[config.mk]
export PLATFORM = asap7
export DESIGN_NAME = exec_unit
export DESIGN_NICKNAME = d
export VERILOG_FILES = /design/src/rtl/exec_pkg.sv /design/src/rtl/alu.sv /design/src/rtl/exec_unit.sv
export SDC_FILE = /design/constraint.sdc
export NUM_CORES = 1
export LEC_CHECK = 0
export ABC_CLOCK_PERIOD_IN_PS = 530
export BUFFER_PORTS_ARGS = -buffer_cell BUFx2_ASAP7_75t_R
export CORE_MARGIN = 1
export CORE_UTILIZATION = 50
export CORNER = WC
export CTS_CLUSTER_SIZE = 14
export DETAILED_ROUTE_END_ITERATION = 16
export GPL_TIMING_DRIVEN = 0
export PLACE_DENSITY = 0.72
export SYNTH_ARGS = -nofsm -noshare
export SYNTH_HDL_FRONTEND = slang
export SYNTH_HIERARCHICAL = 1
export SYNTH_MINIMUM_KEEP_SIZE = 0
export SYNTH_SLANG_ARGS = --single-unit
[constraint.sdc]
# times in ps, capacitances in fF
create_clock -name clk -period 530 [get_ports clk]
set_input_delay 53 -clock clk [delete_from_list [all_inputs] [get_ports clk]]
set_output_delay 53 -clock clk [all_outputs]
set_load 2 [all_outputs]
[src/rtl/exec_pkg.sv]
// Shared definitions for the exec_unit slice: opcodes, instruction layout, FSM states.
// Latency: n/a (types and constants only).
// Backpressure: n/a.
package exec_pkg;

    localparam int INSTR_WIDTH = 16;

    // ALU opcode map
    typedef enum logic [2:0] {
        OP_ADD = 3'b000,
        OP_SUB = 3'b001,
        OP_AND = 3'b010,
        OP_OR  = 3'b011,
        OP_XOR = 3'b100,
        OP_CMP = 3'b101,
        OP_SHL = 3'b110,
        OP_SHR = 3'b111
    } op_e;

    // Instruction word, MSB first: [15:13] op, [12:11] rd/rsA, [10:9] rsB, [8] imm_sel, [7:0] imm
    typedef struct packed {
        op_e        op;
        logic [1:0] rd;
        logic [1:0] rsb;
        logic       imm_sel;
        logic [7:0] imm;
    } instr_t;

    // Sequencer states
    typedef enum logic [1:0] {
        ST_IDLE = 2'd0,
        ST_EXEC = 2'd1,
        ST_WB   = 2'd2
    } state_e;

endpackage

[src/rtl/alu.sv]
// Unsigned ALU: add/sub/logic/compare/shift with carry and compare outputs.
// Latency: purely combinational, zero cycles.
// Backpressure: none; outputs follow inputs.
module alu
    import exec_pkg::*;
#(
    parameter int WIDTH        = 8,
    parameter int OPCODE_WIDTH = 3
) (
    input  logic [OPCODE_WIDTH-1:0] op,
    input  logic [WIDTH-1:0]        a,
    input  logic [WIDTH-1:0]        b,
    output logic [WIDTH-1:0]        y,
    output logic                    carry,
    output logic                    gt,
    output logic                    eq
);

    op_e            op_sel;
    logic [WIDTH:0] sum;

    assign op_sel = op_e'(op);
    assign sum    = {1'b0, a} + {1'b0, b};
    assign gt     = (a > b);
    assign eq     = (a == b);

    // Operation select; carry is only meaningful for ADD. Logical shifts by
    // WIDTH or more already produce zero, which is the intended behaviour.
    always_comb begin
        y     = '0;
        carry = 1'b0;
        case (op_sel)
            OP_ADD: begin
                y     = sum[WIDTH-1:0];
                carry = sum[WIDTH];
            end
            OP_SUB:  y = a - b;
            OP_AND:  y = a & b;
            OP_OR:   y = a | b;
            OP_XOR:  y = a ^ b;
            OP_CMP:  y = a - b;
            OP_SHL:  y = a << b;
            OP_SHR:  y = a >> b;
            default: y = '0;
        endcase
    end

endmodule

[src/rtl/exec_unit.sv]
// Single-issue execute unit: 4-entry register file, operand latch, ALU, write-back.
// Latency: accept at edge N -> registered done/result/regs at edge N+2; next accept at N+3.
// Backpressure: instr_ready only in IDLE; instr_valid elsewhere is ignored, nothing queued.
module exec_unit
    import exec_pkg::*;
#(
    parameter int WIDTH        = 8,
    parameter int OPCODE_WIDTH = 3,
    parameter int NREGS        = 4
) (
    input  logic                   clk,
    input  logic                   rst_n,
    input  logic                   instr_valid,
    output logic                   instr_ready,
    input  logic [INSTR_WIDTH-1:0] instr,
    output logic                   done,
    output logic [WIDTH-1:0]       result,
    output logic [2:0]             flags,
    input  logic [1:0]             dbg_addr,
    output logic [WIDTH-1:0]       dbg_data
);

    state_e                  state;
    state_e                  state_nxt;
    logic                    accept;
    logic                    exec_en;
    logic                    wb_en;
    logic                    is_cmp;

    instr_t                  instr_d;
    logic [WIDTH-1:0]        regs [NREGS];

    logic [OPCODE_WIDTH-1:0] op_q;
    logic [1:0]              rd_q;
    logic [WIDTH-1:0]        a_q;
    logic [WIDTH-1:0]        b_q;

    logic [WIDTH-1:0]        alu_y;
    logic                    alu_c;
    logic                    alu_g;
    logic                    alu_e;

    logic [WIDTH-1:0]        y_q;
    logic                    c_q;
    logic                    g_q;
    logic                    e_q;

    assign instr_d  = instr_t'(instr);
    assign dbg_data = regs[dbg_addr];

    // State register
    always_ff @(posedge clk or negedge rst_n) begin
        if (!rst_n) begin
            state <= ST_IDLE;
        end else begin
            state <= state_nxt;
        end
    end

    // Next-state: IDLE waits for an offer, EXEC and WB each last one cycle
    always_comb begin
        state_nxt = state;
        case (state)
            ST_IDLE: if (instr_valid) state_nxt = ST_EXEC;
            ST_EXEC: state_nxt = ST_WB;
            ST_WB:   state_nxt = ST_IDLE;
            default: state_nxt = ST_IDLE;
        endcase
    end

    // State-decoded controls
    always_comb begin
        instr_ready = (state == ST_IDLE);
        accept      = instr_ready && instr_valid;
        exec_en     = (state == ST_EXEC);
        wb_en       = (state == ST_WB);
        is_cmp      = (op_q == OPCODE_WIDTH'(OP_CMP));
    end

    // Operand latch: capture op, destination and both operands at acceptance
    always_ff @(posedge clk or negedge rst_n) begin
        if (!rst_n) begin
            op_q <= '0;
            rd_q <= '0;
            a_q  <= '0;
            b_q  <= '0;
        end else if (accept) begin
            op_q <= OPCODE_WIDTH'(instr_d.op);
            rd_q <= instr_d.rd;
            a_q  <= regs[instr_d.rd];
            b_q  <= instr_d.imm_sel ? WIDTH'(instr_d.imm) : regs[instr_d.rsb];
        end
    end

    alu #(
        .WIDTH        (WIDTH),
        .OPCODE_WIDTH (OPCODE_WIDTH)
    ) u_alu (
        .op    (op_q),
        .a     (a_q),
        .b     (b_q),
        .y     (alu_y),
        .carry (alu_c),
        .gt    (alu_g),
        .eq    (alu_e)
    );

    // ALU output register, loaded at the end of EXEC
    always_ff @(posedge clk or negedge rst_n) begin
        if (!rst_n) begin
            y_q <= '0;
            c_q <= 1'b0;
            g_q <= 1'b0;
            e_q <= 1'b0;
        end else if (exec_en) begin
            y_q <= alu_y;
            c_q <= alu_c;
            g_q <= alu_g;
            e_q <= alu_e;
        end
    end

    // Retire at the end of WB: done pulse, result, flags {G,E,C}, register write
    always_ff @(posedge clk or negedge rst_n) begin
        if (!rst_n) begin
            done   <= 1'b0;
            result <= '0;
            flags  <= 3'b000;
            for (int i = 0; i < NREGS; i++) begin
                regs[i] <= '0;
            end
        end else begin
            done <= wb_en;
            if (wb_en) begin
                result <= y_q;
                if (is_cmp) begin
                    // compare touches only G/E and never the register file
                    flags[2:1] <= {g_q, e_q};
                end else begin
                    flags[0]   <= c_q;
                    regs[rd_q] <= y_q;
                end
            end
        end
    end

endmodule

==> flow_summary.json, run 1 <==
{
  "status": "complete, but fails checks",
  "postRouteAntennaNets": 0,
  "period_share_pct": 100,
  "synth_common_cells": "86 x INVx1, 78 x DFFASRHQNx1, 66 x NAND2x1",
  "clk_pin_slew_ps": 37,
  "row_count": 49,
  "yosysWarningCount": 33,
  "grt.busiest_layer": "M2",
  "stdcell_area_um2": 103,
  "wl_per_cell_um": 2.34,
  "grt_max_degree": 42,
  "grt_usage_pct": 11.5,
  "place_congestion": 0.597,
  "rsz0062_at_grt": "true",
  "setup_viol": 1,
  "pwr_density_cell_nw_per_um2": 9140,
  "first_pass_iters": 4,
  "final_nets": 863,
  "tns_ps": -1.51,
  "violations": "setup timing",
  "netlist-cell-type-count": 48,
  "synthMostInstantiatedCell": "INVx1",
  "crit_type": "reg2reg",
  "p_switching_mw": 0.387,
  "coreArea_um2": 176,
  "overflow": 0,
  "grtUsagem2_pct": 28.6,
  "cpMaxStageDelayCell": "DFFASRHQNx1",
  "seq_area_frac_synth_pct": 33.2,
  "worst_slack_ps": -1.51,
  "p_clk_share_pct": 8.9,
  "drc_errors": 0,
  "combPwrFrac_pct": 60.0,
  "tightest_slew_ps": 122,
  "dieWidth_um": 15.4,
  "cp_common_cell": "MAJx2",
  "worst_ep_required_time_ps": 619,
  "fin_hold_ws_ps": 8.40,
  "synth_top_area_share_pct": 33.2,
  "drv_cap": 0,
  "clock-root-buffer": "BUFx4",
  "p_int_mw": 0.554,
  "async_flop_share_pct": 100,
  "layout-drive-gt1-share_pct": 37.6,
  "synthToLayoutAreaGrowth_pct": 15.5,
  "max_stage_delay_ps": 92,
  "finalPower_mw": 0.942,
  "slew_headroom_pct": 61.9,
  "cts_tree": "done",
  "clockBufferDepth": 2,
  "hp-class": "in2reg",
  "arrival_ps": 621,
  "drt-total-wl_um": 2210,
  "drtIter0Drc": 310,
  "io_pins": 42,
  "fmax_mhz": 1880,
  "netlist_instances": 687,
  "grt_pass1_vias": 6439,
  "p_leak_nw": 983,
  "crit_path_max_fanout": 4,
  "vias": 7336,
  "dieArea_um2": 236,
  "grtUsagem3_pct": 22.4,
  "cts_sinks": 78,
  "ys_ff_latch": 78,
  "fin_crit_ps": 532,
  "critPathCaptureType": "flop",
  "p_sw_share_pct": 41.1,
  "use_m4_pct": 3.07,
  "hold_viol": 0,
  "path_cells": "INVx2 -> BUFx12f -> AND2x4 -> FAx1 -> MAJx2 -> MAJx2 -> XNOR2x2 -> AO32x1 -> OR4x2 -> AO21x1",
  "ys.flop_type": "DFFASRHQNx1",
  "placed_area_um2": 98.9,
  "numCtsBuffers": 9,
  "fin_skew_ps": 8.02,
  "mappedNetlistArea_um2": 89.1,
  "diodes": 0,
  "io_buffers": 39,
  "clkLatencyLatePin_ps": 95,
  "synthTopCellsByArea": "DFFASRHQNx1 33%, OA211x2 6.9%, NAND2x1 6.5%, AO21x1 4.5%, INVx1 4.2%",
  "hpwl_um": 1630,
  "via_per_inst": 7.78,
  "grt_first_pass_wirelength_um": 3380,
  "synth_top_cell_by_area": "DFFASRHQNx1",
  "power_frac_seq_pct": 31.0,
  "irDropWorstVdd_v": 0.00238,
  "die_y_um": 15.4,
  "final_core_utilization_pct": 58.6,
  "start_util_pct": 50.7,
  "htreeDepth": 3,
  "startpoint_type": "flop",
  "drv_slew": 0,
  "avgSynthCellArea_um2": 0.130
}
## final timing paths
kind                            startpoint  endpoint  slack, ps  depth (start not counted)
worst max-delay path                b_q[0]    y_q[4]         -2                         10
worst min-delay path             instr[14]   op_q[1]          8                          3
worst max register to register      b_q[0]    y_q[4]         -2                         10
worst min register to register    regs[30]  regs[30]         84                          1
max in group asynchronous            rst_n       c_q        416                          5
min in group asynchronous            rst_n   regs[9]         26                          4
## metal layers
| layer | wire [um] | share of wire [%] |
|---|---|---|
| M5 | 49 | 2.2 |
| M3 | 1060 | 48 |
| M2 | 786 | 36 |
| M4 | 310 | 14 |
| M6 | 1 | 0.045 |
| M7 | 0 | 0 |
## cells by family after synthesis
kind of cell	count (synthesis)	synth area share (%)
compound gates	215	28.0
xor+xnor	20	3.60
fa+ha+maj	15	2.37
buf+inv	145	10.7
flops	78	33.2
other cells	1	0.0491
simple gates	213	22.1
## layout make-up
class	instances	area, um2
Tap cell	98	2.86
Clock inverter	4	0.554
Multi-Input combinational cell	463	50.1
Inverter	89	4.14
Sequential cell	78	29.6
Timing Repair Buffer	66	5.45
Fill cell	947	72.8
Clock buffer	12	1.27
Buffer	55	5.63
Tie cell	78	3.41
## cell usage in the layout (no fill, tap or decap), drive strengths merged, types with 23 or more instances in the layout
| cell | count |
|---|---|
| AND3 | 34 |
| NOR2 | 25 |
| DFFASRHQN | 78 |
| BUF | 133 |
| AO21 | 46 |
| AND2 | 23 |
| OA21 | 36 |
| INV | 92 |
| TIEHI | 78 |
| OA211 | 53 |
| AOI21 | 30 |
| OR3 | 27 |
| NAND2 | 69 |
## what timing repair did
item / CTS / global route
gates cloned: 0 / 0
setup buffers: 13 / 9
pin swaps: 5 / 9
endpoints found under the setup margin: 3 / 3
hold buffers: 2 / 1
gates resized for setup: 11 / 6
hold endpoints to repair: 37 / 1
## metrics by stage
stage,setup slack (ps),instances
final,-1.51,943
after global routing,-5.71,943
after CTS,0.395,933
after detailed placement,-39.0,903
after global placement,-34.4,901
after floorplan,1.27,764
## worst max-delay path, delay by kind of cell (launching register included)
kind                     cells  cell delay [ps]
adder cells (fa/ha/maj)      3              142
XOR/XNOR                     1               53
buffers and inverters        2               55
AND/OR/NAND/NOR              2              100
flip-flops                   1               92
AO/OA/AOI/OAI                2               82
## sequential cells by signal, indices dropped and copies added, names as in the netlist
| register | cells |
|---|---|
| done | 1 |
| rd_q | 2 |
| a_q | 8 |
| flags | 3 |
| c_q | 1 |
| state | 2 |
| y_q | 8 |
| result | 8 |
| regs | 32 |
| op_q | 3 |
| e_q | 1 |
| g_q | 1 |
| b_q | 8 |
## power by group through the flow
stage               combinational (mW)  sequential [mW]  clock (mW)
floorplan                        0.455            0.276           0
global placement                 0.531            0.294           0
detailed placement               0.537            0.294           0
CTS                              0.554            0.291      0.0852
global route                     0.586            0.296      0.0903
finish                           0.565            0.292      0.0841
Note: power is estimated with default switching activity, not from simulation.
==> run 2: changes to the inputs <==
--- a/config.mk
+++ b/config.mk
@@ -14,5 +14,5 @@
 export DETAILED_ROUTE_END_ITERATION = 16
 export GPL_TIMING_DRIVEN = 0
-export PLACE_DENSITY = 0.72
+export PLACE_DENSITY = 0.82
 export SYNTH_ARGS = -nofsm -noshare
 export SYNTH_HDL_FRONTEND = slang
==> constraint.sdc (replaced) <==
# times in ps, capacitances in fF
create_clock -name clk -period 530 [get_ports clk]
set_input_delay 53 -clock clk [delete_from_list [all_inputs] [get_ports clk]]
set_output_delay 53 -clock clk [all_outputs]
set_load 10 [all_outputs]
==> flow_summary.json, run 2 (synthesized netlist as in run 1, its figures left out) <==
{
  "status": "complete, but fails checks",
  "violations": "setup timing",
  "overflow": 0,
  "numCtsBuffers": 9,
  "grt_max_degree": 40,
  "p_leak_nw": 979,
  "drv_slew": 0,
  "p_switching_mw": 0.434,
  "layout-drive-gt1-share_pct": 37.8,
  "via_per_inst": 7.67,
  "largest-register": "regs",
  "dp.cells": 903,
  "fin_crit_ps": 531,
  "grt.busiest_layer": "M2",
  "start_util_pct": 50.7,
  "io_buffers": 39,
  "wl_m3_um": 1040,
  "stdcell_area_um2": 103,
  "dieWidth_um": 15.4,
  "row_count": 49,
  "grtUsagem3_pct": 21.8,
  "postRouteAntennaNets": 0,
  "layout_common_cells": "91 x BUFx2, 78 x DFFASRHQNx1, 78 x TIEHIx1, 76 x INVx1, 66 x NAND2x1",
  "hp-class": "in2reg",
  "cts_sinks": 78,
  "crit_path_max_fanout": 4,
  "vias": 7236,
  "fmax_mhz": 1880,
  "diodes": 0,
  "drt-total-wl_um": 2180,
  "placed_area_um2": 98.9,
  "rsz0062_at_grt": "true",
  "dieArea_um2": 236,
  "grt_first_pass_wirelength_um": 3350,
  "setup_viol": 1,
  "p_sw_share_pct": 43.9,
  "worst_slack_ps": -0.905,
  "clk_pin_slew_ps": 37,
  "arrival_ps": 620,
  "drtIter0Drc": 188,
  "final_common_cell": "BUFx2",
  "coreArea_um2": 176,
  "period_share_pct": 100,
  "drv_cap": 0,
  "place_congestion": 0.603,
  "combPwrFrac_pct": 62.0,
  "grt_pass1_vias": 6250,
  "synthToLayoutAreaGrowth_pct": 15.2,
  "fin_skew_ps": 6.56,
  "drc_errors": 0,
  "largest_reg_flops": 32,
  "slew_headroom_pct": 61.5,
  "die_y_um": 15.4,
  "grtUsagem2_pct": 28.7,
  "grt_usage_pct": 11.4,
  "tightest_slew_ps": 123,
  "wl_m4_um": 342,
  "p_int_mw": 0.553,
  "hpwl_um": 1590,
  "irDropWorstVdd_v": 0.00232,
  "hold_viol": 0,
  "worst_ep_required_time_ps": 619,
  "final_nets": 863,
  "crit_type": "reg2reg",
  "instances_no_fill": 943,
  "clockBufferDepth": 2,
  "clkLatencyLatePin_ps": 94,
  "drt-m2-wl_um": 766,
  "p_clk_share_pct": 8.4,
  "wl_per_cell_um": 2.31,
  "cts_tree": "done",
  "clock-root-buffer": "BUFx4",
  "htreeDepth": 3,
  "pwr_density_cell_nw_per_um2": 9620,
  "first_pass_iters": 4,
  "startpoint_type": "flop",
  "io_pins": 42,
  "use_m4_pct": 3.32,
  "critPathCaptureType": "flop",
  "power_frac_seq_pct": 29.5
}
[run 2: power by group through the flow]
| stage | registers, mW | clock network, mW | logic, mW |
|---|---|---|---|
| final | 0.292 | 0.0833 | 0.613 |
| after global routing | 0.295 | 0.0876 | 0.635 |
| after floorplan | 0.276 | 0 | 0.505 |
| after CTS | 0.290 | 0.0836 | 0.601 |
| after detailed placement | 0.293 | 0 | 0.585 |
| after global placement | 0.293 | 0 | 0.582 |
[run 2: layer usage]
| metal | part of all wire (%) | vias up |
|---|---|---|
| M7 | 0 | - |
| M3 | 47 | 633 |
| M5 | 1.6 | 2 |
| M1 | - | 2635 |
| M4 | 16 | 31 |
| M6 | 0 | 0 |
| M2 | 35 | 3935 |
[run 2: path summary, 6_finish.rpt]
| check | start | endpoint | slack, ps | cells after the start |
|---|---|---|---|---|
| max | a_q[0] | y_q[4] | -0.9 | 11 |
| min | instr[12] | rd_q[1] | 8 | 2 |
| max reg2reg | a_q[0] | y_q[4] | -0.9 | 11 |
| min reg2reg | regs[25] | regs[25] | 84 | 1 |
| max in group asynchronous | rst_n | result[2] | 413 | 5 |
| min in group asynchronous | rst_n | b_q[4] | 25 | 4 |
[run 2: what timing repair did]
action,in CTS,in global routing
setup endpoints to repair,3,3
gates cloned,0,0
endpoints found under the hold margin,39,0
resized for setup,14,5
setup buffers,11,11
hold buffers,3,0
pin swaps,8,7
[run 2: layout make-up]
class                   count  area, um2
clock buffers              11       1.20
repair buffers             66       5.39
flip-flops and latches     78       29.6
inverters                  89       4.16
tie cells                  78       3.41
fillers                   944       73.0
clock inverters             5      0.394
plain buffers              55       5.61
multi-input cells         463       50.1
well taps                  98       2.86
[run 2: metrics by stage]
step	power (mW)	setup TNS (ps)	hold slack [ps]	worst slack [ps]	utilization, %
2_1_floorplan	0.782	0	24.8	1.27	-
4_1_cts	0.975	-1.10	4.93	-1.10	57.9
3_3_place_gp	0.875	-41.8	83.6	-30.2	55.9
5_1_grt	1.02	-11.7	3.72	-6.99	58.4
3_5_place_dp	0.879	-47.0	55.1	-36.4	56.3
6_report	0.988	-0.905	7.73	-0.905	58.4
[run 2: worst max-delay path, cell delays in order, from the launching register on]
cell and delay (ps):
DFFASRHQNx1 100, INVx2 25, BUFx6f 32, INVx4 11, AND2x4 29, FAx1 41, MAJx2 54, AO21x1 32
XNOR2x2 53, AO32x1 44, OR4x2 68, AO21x1 35
==> run 3: changes to the inputs <==
- CTS_BUF_LIST: default -> BUFx2_ASAP7_75t_R
==> flow_summary.json, run 3 (synthesized netlist as in run 1, its figures left out) <==
{
  "row_count": 49,
  "drt-total-wl_um": 2200,
  "htreeDepth": 3,
  "drv_cap": 0,
  "layout-drive-gt1-share_pct": 38.5,
  "cpMaxStageDelayCell": "DFFASRHQNx1",
  "coreArea_um2": 176,
  "grt_first_pass_wirelength_um": 3360,
  "numCtsBuffers": 9,
  "worst_ep_required_time_ps": 631,
  "crit_path_max_fanout": 4,
  "fin_skew_ps": 10.6,
  "path_cells": "INVx2 -> BUFx6f -> INVx4 -> AND2x4 -> FAx1 -> MAJx2 -> AO21x1 -> XNOR2x2 -> AO32x1 -> OR4x2 -> AO21x1",
  "synthToLayoutAreaGrowth_pct": 15.4,
  "arrival_ps": 636,
  "pwr_density_cell_nw_per_um2": 9450,
  "drtIter0Drc": 220,
  "dieWidth_um": 15.4,
  "largest_reg_flops": 32,
  "clk_pin_slew_ps": 64,
  "place_congestion": 0.603,
  "status": "complete, but fails checks",
  "via_per_inst": 7.73,
  "grt_usage_pct": 11.4,
  "first_pass_iters": 4,
  "startpoint_type": "flop",
  "clockBufferDepth": 2,
  "layout_common_cells": "108 x BUFx2, 78 x DFFASRHQNx1, 78 x TIEHIx1, 75 x INVx1, 66 x NAND2x1",
  "die_y_um": 15.4,
  "worst_slack_ps": -5.31,
  "drc_errors": 0,
  "diodes": 0,
  "rsz0062_at_grt": "true",
  "final_nets": 871,
  "hpwl_um": 1590,
  "vias": 7350,
  "tightest_slew_ps": 123,
  "grt_max_degree": 40,
  "hp-class": "in2reg",
  "critPathCaptureType": "flop",
  "clkLatencyLatePin_ps": 103,
  "clock-root-buffer": "BUFx2",
  "cts_sinks": 78,
  "period_share_pct": 101,
  "cts_tree": "done",
  "grt_pass1_vias": 6283,
  "finalPower_mw": 0.972,
  "place_ws_ps": -36.4,
  "setup_viol": 1,
  "start_util_pct": 50.7,
  "instances_no_fill": 951,
  "violations": "setup timing",
  "irDropWorstVdd_v": 0.00227,
  "postRouteAntennaNets": 0,
  "max_stage_delay_ps": 106,
  "io_pins": 42,
  "io_buffers": 39,
  "wl_per_cell_um": 2.32,
  "dieArea_um2": 236,
  "largest-register": "regs",
  "dp.cells": 903,
  "final_common_cell": "BUFx2",
  "overflow": 0,
  "fin_crit_ps": 535,
  "fmax_mhz": 1870,
  "hold_viol": 0,
  "p_leak_nw": 978,
  "drv_slew": 0,
  "cp_common_cell": "AO21x1",
  "crit_type": "reg2reg",
  "slew_headroom_pct": 61.5
}
run 3: cell count changes in the layout (fill, tap and decap cells not counted):
| cell | before | now |
|---|---|---|
| BUFx2 | 91 | 108 |
| BUFx4 | 10 | 1 |
| INVx2 | 10 | 12 |
| BUFx10 | 1 | 0 |
| BUFx3 | 10 | 11 |
| BUFx6f | 15 | 14 |
| INVx1 | 76 | 75 |
run 3: final timing paths:
path | to | startpoint | slack (ps) | cells past startpoint
worst max-delay path | y_q[4] | a_q[0] | -5 | 11
worst min-delay path | rd_q[1] | instr[12] | 16 | 3
worst max register to register | y_q[4] | a_q[0] | -5 | 11
worst min register to register | regs[25] | regs[25] | 83 | 1
max in group asynchronous | result[2] | rst_n | 361 | 7
min in group asynchronous | b_q[4] | rst_n | 31 | 5
run 3: metrics by stage:
| step | hold WS (ps) | util, % | cell area, um2 | TNS (ps) |
|---|---|---|---|---|
| 6_report | 16.3 | 58.5 | 103 | -5.31 |
| 5_1_grt | 10.8 | 58.5 | 103 | -11.2 |
| 4_1_cts | 2.59 | 58.1 | 102 | -4.58 |
| 3_5_place_dp | 55.1 | 56.3 | 98.9 | -47.0 |
| 3_3_place_gp | 83.6 | 55.9 | 98.2 | -41.8 |
| 2_1_floorplan | 24.8 | - | 92.5 | 0 |
run 3: timing repair:
| action | in CTS | in global routing |
|---|---|---|
| setup buffers | 16 | 9 |
| hold buffers | 7 | 1 |
| cloned | 0 | 1 |
| setup endpoints to repair | 4 | 4 |
| pin swaps | 9 | 11 |
| endpoints found under the hold margin | 43 | 2 |
| resized for setup | 14 | 6 |
run 3: worst max-delay path: cells and delay by family (launching register included):
family / cells / cell delay [ps]
adder cells (fa/ha/maj): 2 / 93
AO/OA/AOI/OAI: 3 / 113
buffers and inverters: 3 / 68
XOR/XNOR: 1 / 54
flip-flops: 1 / 106
AND/OR/NAND/NOR: 2 / 97
run 3: cell type report:
type                            instances  area [um2]
Tie cell                               78        3.41
Fill cell                             946        72.9
Clock buffer                           10       0.729
Multi-Input combinational cell        463        50.1
Clock inverter                          6       0.452
Inverter                               89        4.17
Tap cell                               98        2.86
Buffer                                 54        5.47
Timing Repair Buffer                   75        6.07
Sequential cell                        78        29.6
run 3: report_power, final:
part           total (mW)  internal, mW  switching [mW]  leakage [nW]
clock network      0.0671        0.0188          0.0483          16.1
logic               0.614         0.297           0.316           770
registers           0.291         0.221          0.0703           192
total               0.972         0.537           0.435           978
run 3: routing by layer:
layer / GRT usage, % / vias to the layer above / part of all wire, % / wire [um]
M6: 0 / 0 / 0 / 0
M3: 21.7 / 682 / 47 / 1030
M1: - / 2651 / - / -
M2: 28.7 / 3970 / 35 / 772
M5: 2.05 / 0 / 2.1 / 47
M7: 0 / - / 0 / 0
M4: 3.48 / 47 / 16 / 349
